$ cat config.mk
export PLATFORM = ihp-sg13g2
export DESIGN_NAME = mem_arbiter
export DESIGN_NICKNAME = d
export VERILOG_FILES = /design/src/rtl/mem_arbiter.sv
export SDC_FILE = /design/constraint.sdc
export NUM_CORES = 1
export LEC_CHECK = 0
export BUFFER_PORTS_ARGS = -buffer_cell sg13g2_buf_2
export CAP_MARGIN = 25
export CORE_ASPECT_RATIO = 1.4
export CORE_MARGIN = 17
export CORE_UTILIZATION = 52
export DETAILED_ROUTE_END_ITERATION = 10
export PLACE_DENSITY_LB_ADDON = 0.08
export SLEW_MARGIN = 20
export SYNTH_ARGS = -nofsm -noshare
export SYNTH_HDL_FRONTEND = slang
export SYNTH_SLANG_ARGS = --single-unit
$ cat constraint.sdc
create_clock -name clock -period 2.6 [get_ports clock]
set_clock_uncertainty 0.1 [all_clocks]
set_input_delay 0.52 -clock clock [delete_from_list [all_inputs] [get_ports clock]]
set_output_delay 0.52 -clock clock [all_outputs]
set_load 0.005 [all_outputs]
$ cat src/rtl/mem_arbiter.sv
// Two-port memory arbiter: a fetch (read-only) port and a data (read/write) port share one
// single-cycle memory. Every access is IDLE -> ACC -> IDLE, with the ack issued as ACC ends.
module mem_arbiter #(
  parameter int unsigned PRIO_MODE    = 0,  // 0: round-robin, 1: data port has priority
  parameter int unsigned STARVE_LIMIT = 4   // data wins allowed while fetch waits (1..15)
) (
  input  logic        clock,
  input  logic        reset_n,
  // Fetch port
  input  logic        f_req,
  input  logic [15:0] f_addr,
  output logic        f_ack,
  output logic [15:0] f_rdata,
  // Data port
  input  logic        d_req,
  input  logic        d_we,
  input  logic [15:0] d_addr,
  input  logic [15:0] d_wdata,
  output logic        d_ack,
  output logic        d_err,
  output logic [15:0] d_rdata,
  // Memory side
  output logic [15:0] m_addr,
  output logic [15:0] m_wdata,
  output logic        m_re,
  output logic        m_we,
  input  logic [15:0] m_rdata,
  output logic        busy
);

  localparam logic [3:0] Limit = 4'(STARVE_LIMIT);

  typedef enum logic {StIdle, StAcc} state_e;

  state_e      state_q, state_d;
  logic        acc_data_q, acc_data_d;  // port owning the access in flight (1 = data)
  logic        acc_we_q, acc_we_d;
  logic [15:0] m_addr_q, m_addr_d;
  logic [15:0] m_wdata_q, m_wdata_d;
  logic [15:0] f_rdata_q, f_rdata_d;
  logic [15:0] d_rdata_q, d_rdata_d;
  logic        f_ack_q, f_ack_d;
  logic        d_ack_q, d_ack_d;
  logic        d_err_q, d_err_d;
  logic        last_data_q, last_data_d;
  logic [3:0]  starve_q, starve_d;

  logic f_elig, d_elig, grant_f, grant_d, d_reject;

  // Arbitration: a port being acked this cycle still shows its old request, so it is masked.
  always_comb begin
    f_elig   = f_req & ~f_ack_q;
    d_elig   = d_req & ~d_ack_q;
    grant_f  = 1'b0;
    grant_d  = 1'b0;
    d_reject = d_we & d_addr[0];
    if (state_q == StIdle) begin
      if (f_elig && d_elig) begin
        if (PRIO_MODE == 0) begin
          grant_f = last_data_q;
        end else begin
          grant_f = (starve_q == Limit);
        end
        grant_d = ~grant_f;
      end else begin
        grant_f = f_elig;
        grant_d = d_elig;
      end
    end
  end

  // Next-state: complete the access in flight, then load the new winner.
  always_comb begin
    state_d     = StIdle;
    acc_data_d  = acc_data_q;
    acc_we_d    = acc_we_q;
    m_addr_d    = m_addr_q;
    m_wdata_d   = m_wdata_q;
    f_rdata_d   = f_rdata_q;
    d_rdata_d   = d_rdata_q;
    f_ack_d     = 1'b0;
    d_ack_d     = 1'b0;
    d_err_d     = 1'b0;
    last_data_d = last_data_q;
    starve_d    = starve_q;

    if (state_q == StAcc) begin
      if (acc_data_q) begin
        d_ack_d = 1'b1;
        if (!acc_we_q) begin
          d_rdata_d = m_rdata;
        end
      end else begin
        f_ack_d   = 1'b1;
        f_rdata_d = m_rdata;
      end
    end

    if (grant_f) begin
      state_d     = StAcc;
      acc_data_d  = 1'b0;
      acc_we_d    = 1'b0;
      m_addr_d    = f_addr;
      last_data_d = 1'b0;
      starve_d    = 4'd0;
    end

    if (grant_d) begin
      last_data_d = 1'b1;
      if (f_req && (starve_q != Limit)) begin
        starve_d = starve_q + 4'd1;
      end
      if (d_reject) begin
        // Misaligned write: answered with an error, memory is never touched.
        d_ack_d = 1'b1;
        d_err_d = 1'b1;
      end else begin
        state_d    = StAcc;
        acc_data_d = 1'b1;
        acc_we_d   = d_we;
        m_addr_d   = d_addr;
        m_wdata_d  = d_wdata;
      end
    end
  end

  // State and datapath registers; reset aborts any access in flight.
  always_ff @(posedge clock or negedge reset_n) begin
    if (!reset_n) begin
      state_q     <= StIdle;
      acc_data_q  <= 1'b0;
      acc_we_q    <= 1'b0;
      m_addr_q    <= 16'h0000;
      m_wdata_q   <= 16'h0000;
      f_rdata_q   <= 16'h0000;
      d_rdata_q   <= 16'h0000;
      f_ack_q     <= 1'b0;
      d_ack_q     <= 1'b0;
      d_err_q     <= 1'b0;
      last_data_q <= 1'b1;
      starve_q    <= 4'd0;
    end else begin
      state_q     <= state_d;
      acc_data_q  <= acc_data_d;
      acc_we_q    <= acc_we_d;
      m_addr_q    <= m_addr_d;
      m_wdata_q   <= m_wdata_d;
      f_rdata_q   <= f_rdata_d;
      d_rdata_q   <= d_rdata_d;
      f_ack_q     <= f_ack_d;
      d_ack_q     <= d_ack_d;
      d_err_q     <= d_err_d;
      last_data_q <= last_data_d;
      starve_q    <= starve_d;
    end
  end

  assign busy    = (state_q == StAcc);
  assign m_re    = busy & ~acc_we_q;
  assign m_we    = busy & acc_we_q;
  assign m_addr  = m_addr_q;
  assign m_wdata = m_wdata_q;
  assign f_ack   = f_ack_q;
  assign f_rdata = f_rdata_q;
  assign d_ack   = d_ack_q;
  assign d_err   = d_err_q;
  assign d_rdata = d_rdata_q;

endmodule

==> results.txt, run 1 <==
run status -> finished, violations left
failing checks -> max-fanout violations
sequential share of power -> 55.0%
Post-CTS Setup Bufs -> 0
Metal4 WL -> 98 um
CP startpoint -> d_req
first-pass GRT wire length -> 15600 um
reg-to-reg slack, setup -> 1.19 ns
Tap Count -> 0
max-fanout violation count -> 1
slew margin rel. -> 89.0%
commonest non-fill, non-tap cells in the layout -> 139 x buf_2, 78 x mux2_1, 71 x dfrbpq_1
Post-DP HPWL -> 8540 um
Clk pwr share -> 17.4%
antenna violations before repair -> 0
FILL cells -> 422
Logic pwr share -> 27.6%
Avg Inst Size Synth -> 28.1 um2
worst min path class -> register to register
Area Growth Syn to Fin -> 32.2%
DR vias/cell -> 5.31
die height -> 154 um
Syn Inst Count -> 190
Setup crit end kind -> register
cts repair resizes -> 0
DRC -> 0
peak per-stage delay on the critical path -> 0.26 ns
Initial Util -> 53.7%
share of post-route cells with drive strength above 1 -> 43.6%
routed vias -> 1958
Max-Cap Viols -> 0
cts bufs inserted -> 17
Worst VDD drop -> 0.0106 V
1st-pass router iterations -> 6
largest net degree at the start of global routing -> 17
H-tree depth -> 4
post-route core utilization -> 70.9%
slowest CP cell -> nand3_1
final net count -> 431
Max Fclk -> 0.678 GHz
Metal4 Track Usage GR -> 0%
gr usage total -> 7.93%
CP arrival -> 1.59 ns
setup ws final -> 1.13 ns
DRT iter0 DRCs -> 73
count of cell types in the netlist -> 19
Synth Net Count -> 259
placed instance count -> 343
# rows -> 31
RSZ-0062 raised after global routing -> no
Setup CP Type -> primary input to register
Root Buffer -> buf_4
die width -> 120 um
I/O pin total -> 139
Hold Vio Cnt, Final -> 0
CTS tree -> built
die area -> 18400 um2
Worst Tran Pin Value -> 0.276 ns
drt total wl -> 10400 um
Worst setup SP type -> primary input
routability cong. -> 0.551
worst setup path endpoint -> m_addr[7]
power per cell area -> 619 nW/um2
IO Port Bufs -> 138
sequential cell area fraction in the yosys report -> 65.1%
crit-path cells -> buf_2 -> nor2b_2 -> and2_1 -> nand3_1 -> buf_1 -> buf_1 -> mux2_1
Worst-path clk slew -> 0.03 ns
crit path buf inv count -> 3
vias in the first global route -> 2223
grt total ovfl -> 0
TNS Setup -> 0 ns
GR peak layer -> Metal2
Metal3 global-route usage -> 12.8%
overall power -> 4.37 mW
Final Slew Violations -> 0
antenna-violating nets left -> 0
Required @ worst endpoint -> 2.71 ns
antenna cells -> 0
pre-CTS setup slack -> 0.756 ns
post-layout min period -> 1.47 ns
synthesized area -> 5340 um2
Worst R2R Path Depth -> 6
Lkg Pwr -> 242 nW
Core Region -> 9960 um2
Metal2 WL -> 5700 um
final setup fails -> 0
register area -> 3480 um2
Psw -> 0.896 mW
clock latency at the later pin of the worst-skew pair -> 0.33 ns
clk sink count -> 71
Sw Ratio -> 20.5%
Max FO, Critical Path -> 7
fin crit share -> 56.7%
Seq cells post-synth -> 71
FF-to-FF End -> m_addr[7]
Routed wire per std cell -> 28.2 um
non-filler cells, final -> 369
commonest non-fill, non-tap cell in the layout -> buf_2
ranking of synthesized cells by area -> dfrbpq_1 65%, mux2_1 26%, buf_8 1.8%, nand2_1 1.1%, a21oi_1 0.85%
CP top delay family -> simple AND/OR/NAND/NOR gates
reg2reg start -> busy
Yosys top cell area share -> 65.1%
clk buf depth -> 2
Metal2 Resource Use GR -> 19.6%
Critical Path Stages -> 7
cell taking the most area after synthesis -> dfrbpq_1
Multi-input gate area -> 1710 um2
length of routed Metal3 wiring -> 4590 um
P_int -> 3.48 mW
YS warnings -> 1
Most common cell on crit path -> buf_1
cts hold-fix bufs -> 0
final cells by class:
class	count	share of cell area, %
clock inverters	9	0.694
clock buffers	17	5.55
multi-input cells	110	24.3
flip-flops and latches	71	49.3
repair buffers	161	20.1
inverters	1	0.103
synth_stat cells, drive strengths merged:
library cell   n
and2           2
nor3           2
nor2           4
buf            8
nand2          8
o21ai          1
nand3b         3
dfrbpq        71
a21oi          5
and4           1
nand3          2
mux2          78
inv            1
nor2b          3
nand2b         1
power groups by stage:
stage          clock [mW]  sequential (mW)  combinational, mW
2_1_floorplan           0             2.40              0.690
3_3_place_gp            0             2.42               1.21
3_5_place_dp            0             2.43               1.23
4_1_cts             0.775             2.42               1.24
5_1_grt             0.815             2.46               1.31
6_report            0.760             2.41               1.21
metal layers:
layer	vias to the layer above	part of all wire [%]
Metal2	851	55
Metal5	-	0
Metal4	2	0.94
Metal3	20	44
Metal1	1085	-
cell families after synthesis:
| group | Yosys count | share of synthesized area (%) |
|---|---|---|
| compound gates | 6 | 1.02 |
| buf+inv | 9 | 2.79 |
| flops | 71 | 65.1 |
| mux | 78 | 26.5 |
| simple gates | 26 | 4.59 |
worst min-delay path by stage:
stage | startpoint | to | cells after the start
finish | acc_data_q | acc_data_q | 2
CTS | acc_data_q | acc_data_q | 2
global route | f_rdata[3] | f_rdata[3] | 1
global placement | acc_data_q | acc_data_q | 2
floorplan | last_data_q | last_data_q | 1
detailed placement | acc_data_q | acc_data_q | 2
worst min-delay path, delay by kind of cell (launching register included):
| kind | cells | cell delay [ns] |
|---|---|---|
| flip-flops | 1 | 0.19 |
| AND/OR/NAND/NOR | 2 | 0.08 |
registers in the layout, indices dropped and copies added, names as in the netlist, 16 cells and up:
| register | cells |
|---|---|
| m_wdata | 16 |
| m_addr | 16 |
| f_rdata | 16 |
| d_rdata | 16 |
through the flow:
stage	instance area [um2]	hold slack [ns]
floorplan	5340	0.184
global placement	6620	0.200
detailed placement	6620	0.201
CTS	7060	0.211
global route	7060	0.230
finish	7060	0.209
No activity file was read; power rests on OpenSTA's default activity.
==> run 2: changes to the inputs <==
--- a/config.mk
+++ b/config.mk
@@ -9,7 +9,7 @@
 export CAP_MARGIN = 25
 export CORE_ASPECT_RATIO = 1.4
 export CORE_MARGIN = 17
-export CORE_UTILIZATION = 52
+export CORE_UTILIZATION = 44
 export DETAILED_ROUTE_END_ITERATION = 10
 export PLACE_DENSITY_LB_ADDON = 0.08
 export SLEW_MARGIN = 20
==> constraint.sdc (replaced) <==
create_clock -name clock -period 1.3 [get_ports clock]
set_clock_uncertainty 0.1 [all_clocks]
set_input_delay 0.26 -clock clock [delete_from_list [all_inputs] [get_ports clock]]
set_output_delay 0.26 -clock clock [all_outputs]
set_load 0.005 [all_outputs]
==> results.txt, run 2 (same netlist as run 1, synthesis figures left out) <==
commonest non-fill, non-tap cells in the layout -> 144 x buf_2, 78 x mux2_1, 71 x dfrbpq_1
failing checks -> max-fanout violations
Required @ worst endpoint -> 0.94 ns
antenna-violating nets left -> 0
Area Growth Syn to Fin -> 47.8%
run status -> finished, violations left
routed vias -> 2144
1st-pass router iterations -> 4
setup ws final -> 0.122 ns
cts bufs inserted -> 17
routability cong. -> 0.559
vias in the first global route -> 2343
Lkg Pwr -> 304 nW
die height -> 164 um
Setup crit end kind -> output port
clk sink count -> 71
clk buf depth -> 2
max-fanout violation count -> 1
gr usage total -> 7.53%
slowest CP cell -> dfrbpq_1
fin crit share -> 90.6%
Metal2 WL -> 6600 um
Setup CP Type -> register to output port
CTS tree -> built
TNS Setup -> 0 ns
length of routed Metal3 wiring -> 4820 um
non-filler cells, final -> 418
peak per-stage delay on the critical path -> 0.23 ns
Worst setup SP type -> register
commonest non-fill, non-tap cell in the layout -> buf_2
IO Port Bufs -> 138
slew margin rel. -> 90.1%
RSZ-0062 raised after global routing -> no
Max-Cap Viols -> 0
final net count -> 480
# rows -> 33
Post-DP HPWL -> 9030 um
Routed wire per std cell -> 27.9 um
worst min path class -> primary input to async pin
crit-path cells -> inv_2 -> nor2_1 -> buf_2
antenna violations before repair -> 0
grt total ovfl -> 0
Worst VDD drop -> 0.00710 V
Metal4 WL -> 238 um
share of post-route cells with drive strength above 1 -> 41.6%
DRC -> 0
pre-CTS setup slack -> 0.0345 ns
die width -> 127 um
I/O pin total -> 139
Worst Tran Pin Value -> 0.248 ns
WHS -> 0.0291 ns
drt total wl -> 11700 um
antenna cells -> 0
Max Fclk -> 0.849 GHz
Initial Util -> 46.2%
first-pass GRT wire length -> 16500 um
DR vias/cell -> 5.13
clock latency at the later pin of the worst-skew pair -> 0.33 ns
Max FO, Critical Path -> 7
post-layout min period -> 1.18 ns
overall power -> 8.99 mW
CP arrival -> 0.82 ns
Hold Vio Cnt, Final -> 0
final setup fails -> 0
H-tree depth -> 4
die area -> 20900 um2
placed instance count -> 351
Post-CTS Setup Bufs -> 0
cts repair resizes -> 0
Final Slew Violations -> 0
DRT iter0 DRCs -> 96
Core Region -> 11600 um2
largest net degree at the start of global routing -> 17
Worst-path clk slew -> 0.03 ns
Tap Count -> 0
Root Buffer -> buf_4
power per cell area -> 1140 nW/um2
run 2: path summary, 6_finish.rpt:
kind,depth (start not counted),startpoint,slack (ns),endpoint
max reg2reg,6,d_ack,0.14,m_addr[13]
min in group clock,2,m_rdata[3],0.03,d_rdata[3]
max in group asynchronous,3,reset_n,0.70,m_addr[12]
min,1,reset_n,0.03,m_addr[3]
min reg2reg,2,acc_data_q,0.21,acc_data_q
max,3,busy,0.12,m_re
run 2: per-stage QoR:
stage | cell area, um2 | util (%)
after global routing | 7900 | 68.3
after CTS | 7230 | 62.5
after detailed placement | 6790 | 58.7
after global placement | 6790 | 58.7
final | 7900 | 68.3
after floorplan | 5340 | -
run 2: where the power goes:
group / switching [mW] / internal [mW] / total (mW)
clock: 0.582 / 0.947 / 1.53
combinational: 0.900 / 1.72 / 2.62
sequential: 0.383 / 4.46 / 4.84
run 2: timing repair:
item                       CTS  global route
hold buffers                 0            41
setup endpoints to repair    0             0
hold endpoints to repair     0            44
run 2: final cells by class:
cell class / instances / area, um2
clock buffer: 17 / 392
clock inverter: 9 / 49.0
fill: 509 / 3660
inverter: 1 / 7.26
multi-input combinational: 110 / 1710
sequential: 71 / 3480
timing repair buffer: 210 / 2260
run 2: worst max-delay path: cells and delay by family (launching register included):
family / cells / cell delay, ns
flip-flops: 1 / 0.23
AND/OR/NAND/NOR: 1 / 0.08
buffers and inverters: 2 / 0.18
run 2: layer usage:
layer	part of all wire, %	GRT usage [%]	vias to the layer above
Metal1	-	-	1187
Metal2	57	18.7	926
Metal3	41	11.9	31
Metal4	2.0	0.294	0
Metal5	0	0	-
==> run 3: changes to the inputs <==
--- a/config.mk
+++ b/config.mk
@@ -9,7 +9,7 @@
 export CAP_MARGIN = 25
 export CORE_ASPECT_RATIO = 1.4
 export CORE_MARGIN = 17
-export CORE_UTILIZATION = 44
+export CORE_UTILIZATION = 33
 export DETAILED_ROUTE_END_ITERATION = 10
 export PLACE_DENSITY_LB_ADDON = 0.08
 export SLEW_MARGIN = 20
==> results.txt, run 3 (same netlist as run 1, synthesis figures left out) <==
run status -> finished, violations left
failing checks -> max-fanout violations
Worst R2R Path Depth -> 7
power per cell area -> 1320 nW/um2
DRC -> 0
clk sink count -> 71
DR vias/cell -> 5.37
Metal4 WL -> 29 um
length of routed Metal3 wiring -> 5210 um
I/O pin total -> 139
largest net degree at the start of global routing -> 17
Worst-path clk slew -> 0.03 ns
CP startpoint -> busy
die area -> 26100 um2
Initial Util -> 33.9%
uppermost layer routed -> Metal4
Worst setup SP type -> register
Max-Cap Viols -> 0
CTS tree -> built
Lkg Pwr -> 575 nW
Worst Tran Pin Value -> 0.219 ns
final instance area -> 7580 um2
Hold Vio Cnt, Final -> 0
DRT iter0 DRCs -> 65
die height -> 185 um
H-tree depth -> 4
post-layout min period -> 1.19 ns
hold path start -> d_wdata[3]
worst min path class -> primary input to register
slew margin rel. -> 91.3%
share of post-route cells with drive strength above 1 -> 46.2%
# rows -> 39
fin crit share -> 91.4%
antenna cells -> 0
commonest non-fill, non-tap cells in the layout -> 145 x buf_2, 78 x mux2_1, 71 x dfrbpq_1
clk buf depth -> 2
reg2reg start -> busy
vias in the first global route -> 2303
slowest CP cell -> dfrbpq_1
die width -> 142 um
Required @ worst endpoint -> 1.37 ns
commonest non-fill, non-tap cell in the layout -> buf_2
grt total ovfl -> 0
peak per-stage delay on the critical path -> 0.22 ns
Setup crit end kind -> register
Root Buffer -> buf_8
routed vias -> 2025
TNS Setup -> 0 ns
Max Fclk -> 0.842 GHz
Core Region -> 15800 um2
Area after DPL -> 6770 um2
Max FO, Critical Path -> 8
Metal2 WL -> 6350 um
Tap Count -> 0
first-pass GRT wire length -> 17200 um
final net count -> 439
final setup fails -> 0
antenna-violating nets left -> 0
worst setup path endpoint -> m_addr[11]
Setup CP Type -> register to register
Post-CTS Setup Bufs -> 0
CP arrival -> 1.26 ns
clock latency at the later pin of the worst-skew pair -> 0.29 ns
Final Slew Violations -> 0
RSZ-0062 raised after global routing -> no
IO Port Bufs -> 138
Routed wire per std cell -> 30.8 um
FF-to-FF End -> m_addr[11]
gr usage total -> 6.17%
Area Growth Syn to Fin -> 41.8%
crit-path cells -> inv_2 -> and2_1 -> nand3_1 -> buf_8 -> buf_4 -> buf_4 -> mux2_1
Most common cell on crit path -> buf_4
routability cong. -> 0.582
Post-DP HPWL -> 9410 um
antenna violations before repair -> 0
FILL cells -> 905
1st-pass router iterations -> 4
max-fanout violation count -> 1
drt total wl -> 11600 um
reg-to-reg slack, setup -> 0.11 ns
cts bufs inserted -> 17
Worst VDD drop -> 0.0155 V
run 3: cell types whose count changed in the layout (fill, tap and decap cells not counted):
cell	delta
buf_16	+15
buf_2	+1
buf_4	-4
buf_8	-12
dlygate4sd3_1	-41
run 3: layer usage:
metal	global-route usage [%]	vias to the layer above
Metal1	-	1099
Metal3	9.79	6
Metal4	0	0
Metal5	0	-
Metal2	15.5	920
run 3: layout make-up:
class	count	area [um2]	area share, %
clock buffer	17	749	9.89
clock inverter	9	49.0	0.647
inverter	1	7.26	0.0958
multi-input combinational	110	1710	22.6
sequential	71	3480	45.9
timing repair buffer	169	1580	20.8
run 3: worst min-delay path by stage:
stage	to	slack, ns	depth (start not counted)
after floorplan	last_data_q	0.18	1
after global placement	acc_data_q	0.20	2
after detailed placement	d_rdata[5]	0.21	1
after CTS	d_rdata[8]	0.04	2
after global routing	m_wdata[4]	0.04	2
final	m_wdata[3]	0.06	2
run 3: what timing repair did:
item,CTS,global route
hold buffers,0,0
endpoints found under the hold margin,0,0
endpoints found under the setup margin,8,6
resized for setup,1,1
run 3: per-stage QoR:
step / instances / setup slack (ns) / util, % / hold slack (ns) / power, mW
2_1_floorplan: 190 / 0.181 / - / 0.184 / 6.19
4_1_cts: 377 / 0.0565 / 48.0 / 0.0411 / 10.1
3_5_place_dp: 351 / -0.157 / 42.9 / 0.209 / 7.46
3_3_place_gp: 350 / 0.0233 / 42.9 / 0.204 / 7.44
5_1_grt: 377 / 0.0447 / 48.0 / 0.0382 / 10.4
6_report: 377 / 0.112 / 48.0 / 0.0629 / 9.97
run 3: worst max-delay path: cells and delay by family, from the launching register on:
family	cells	cell delay, ns
buffers and inverters	4	0.39
flip-flops	1	0.22
AND/OR/NAND/NOR	2	0.22
multiplexers	1	0.14
run 3: power breakdown:
group / internal [mW] / total (mW) / switching, mW
combinational: 1.65 / 2.53 / 0.876
clock: 1.86 / 2.59 / 0.737
sequential: 4.46 / 4.84 / 0.381
total: 7.97 / 9.97 / 1.99
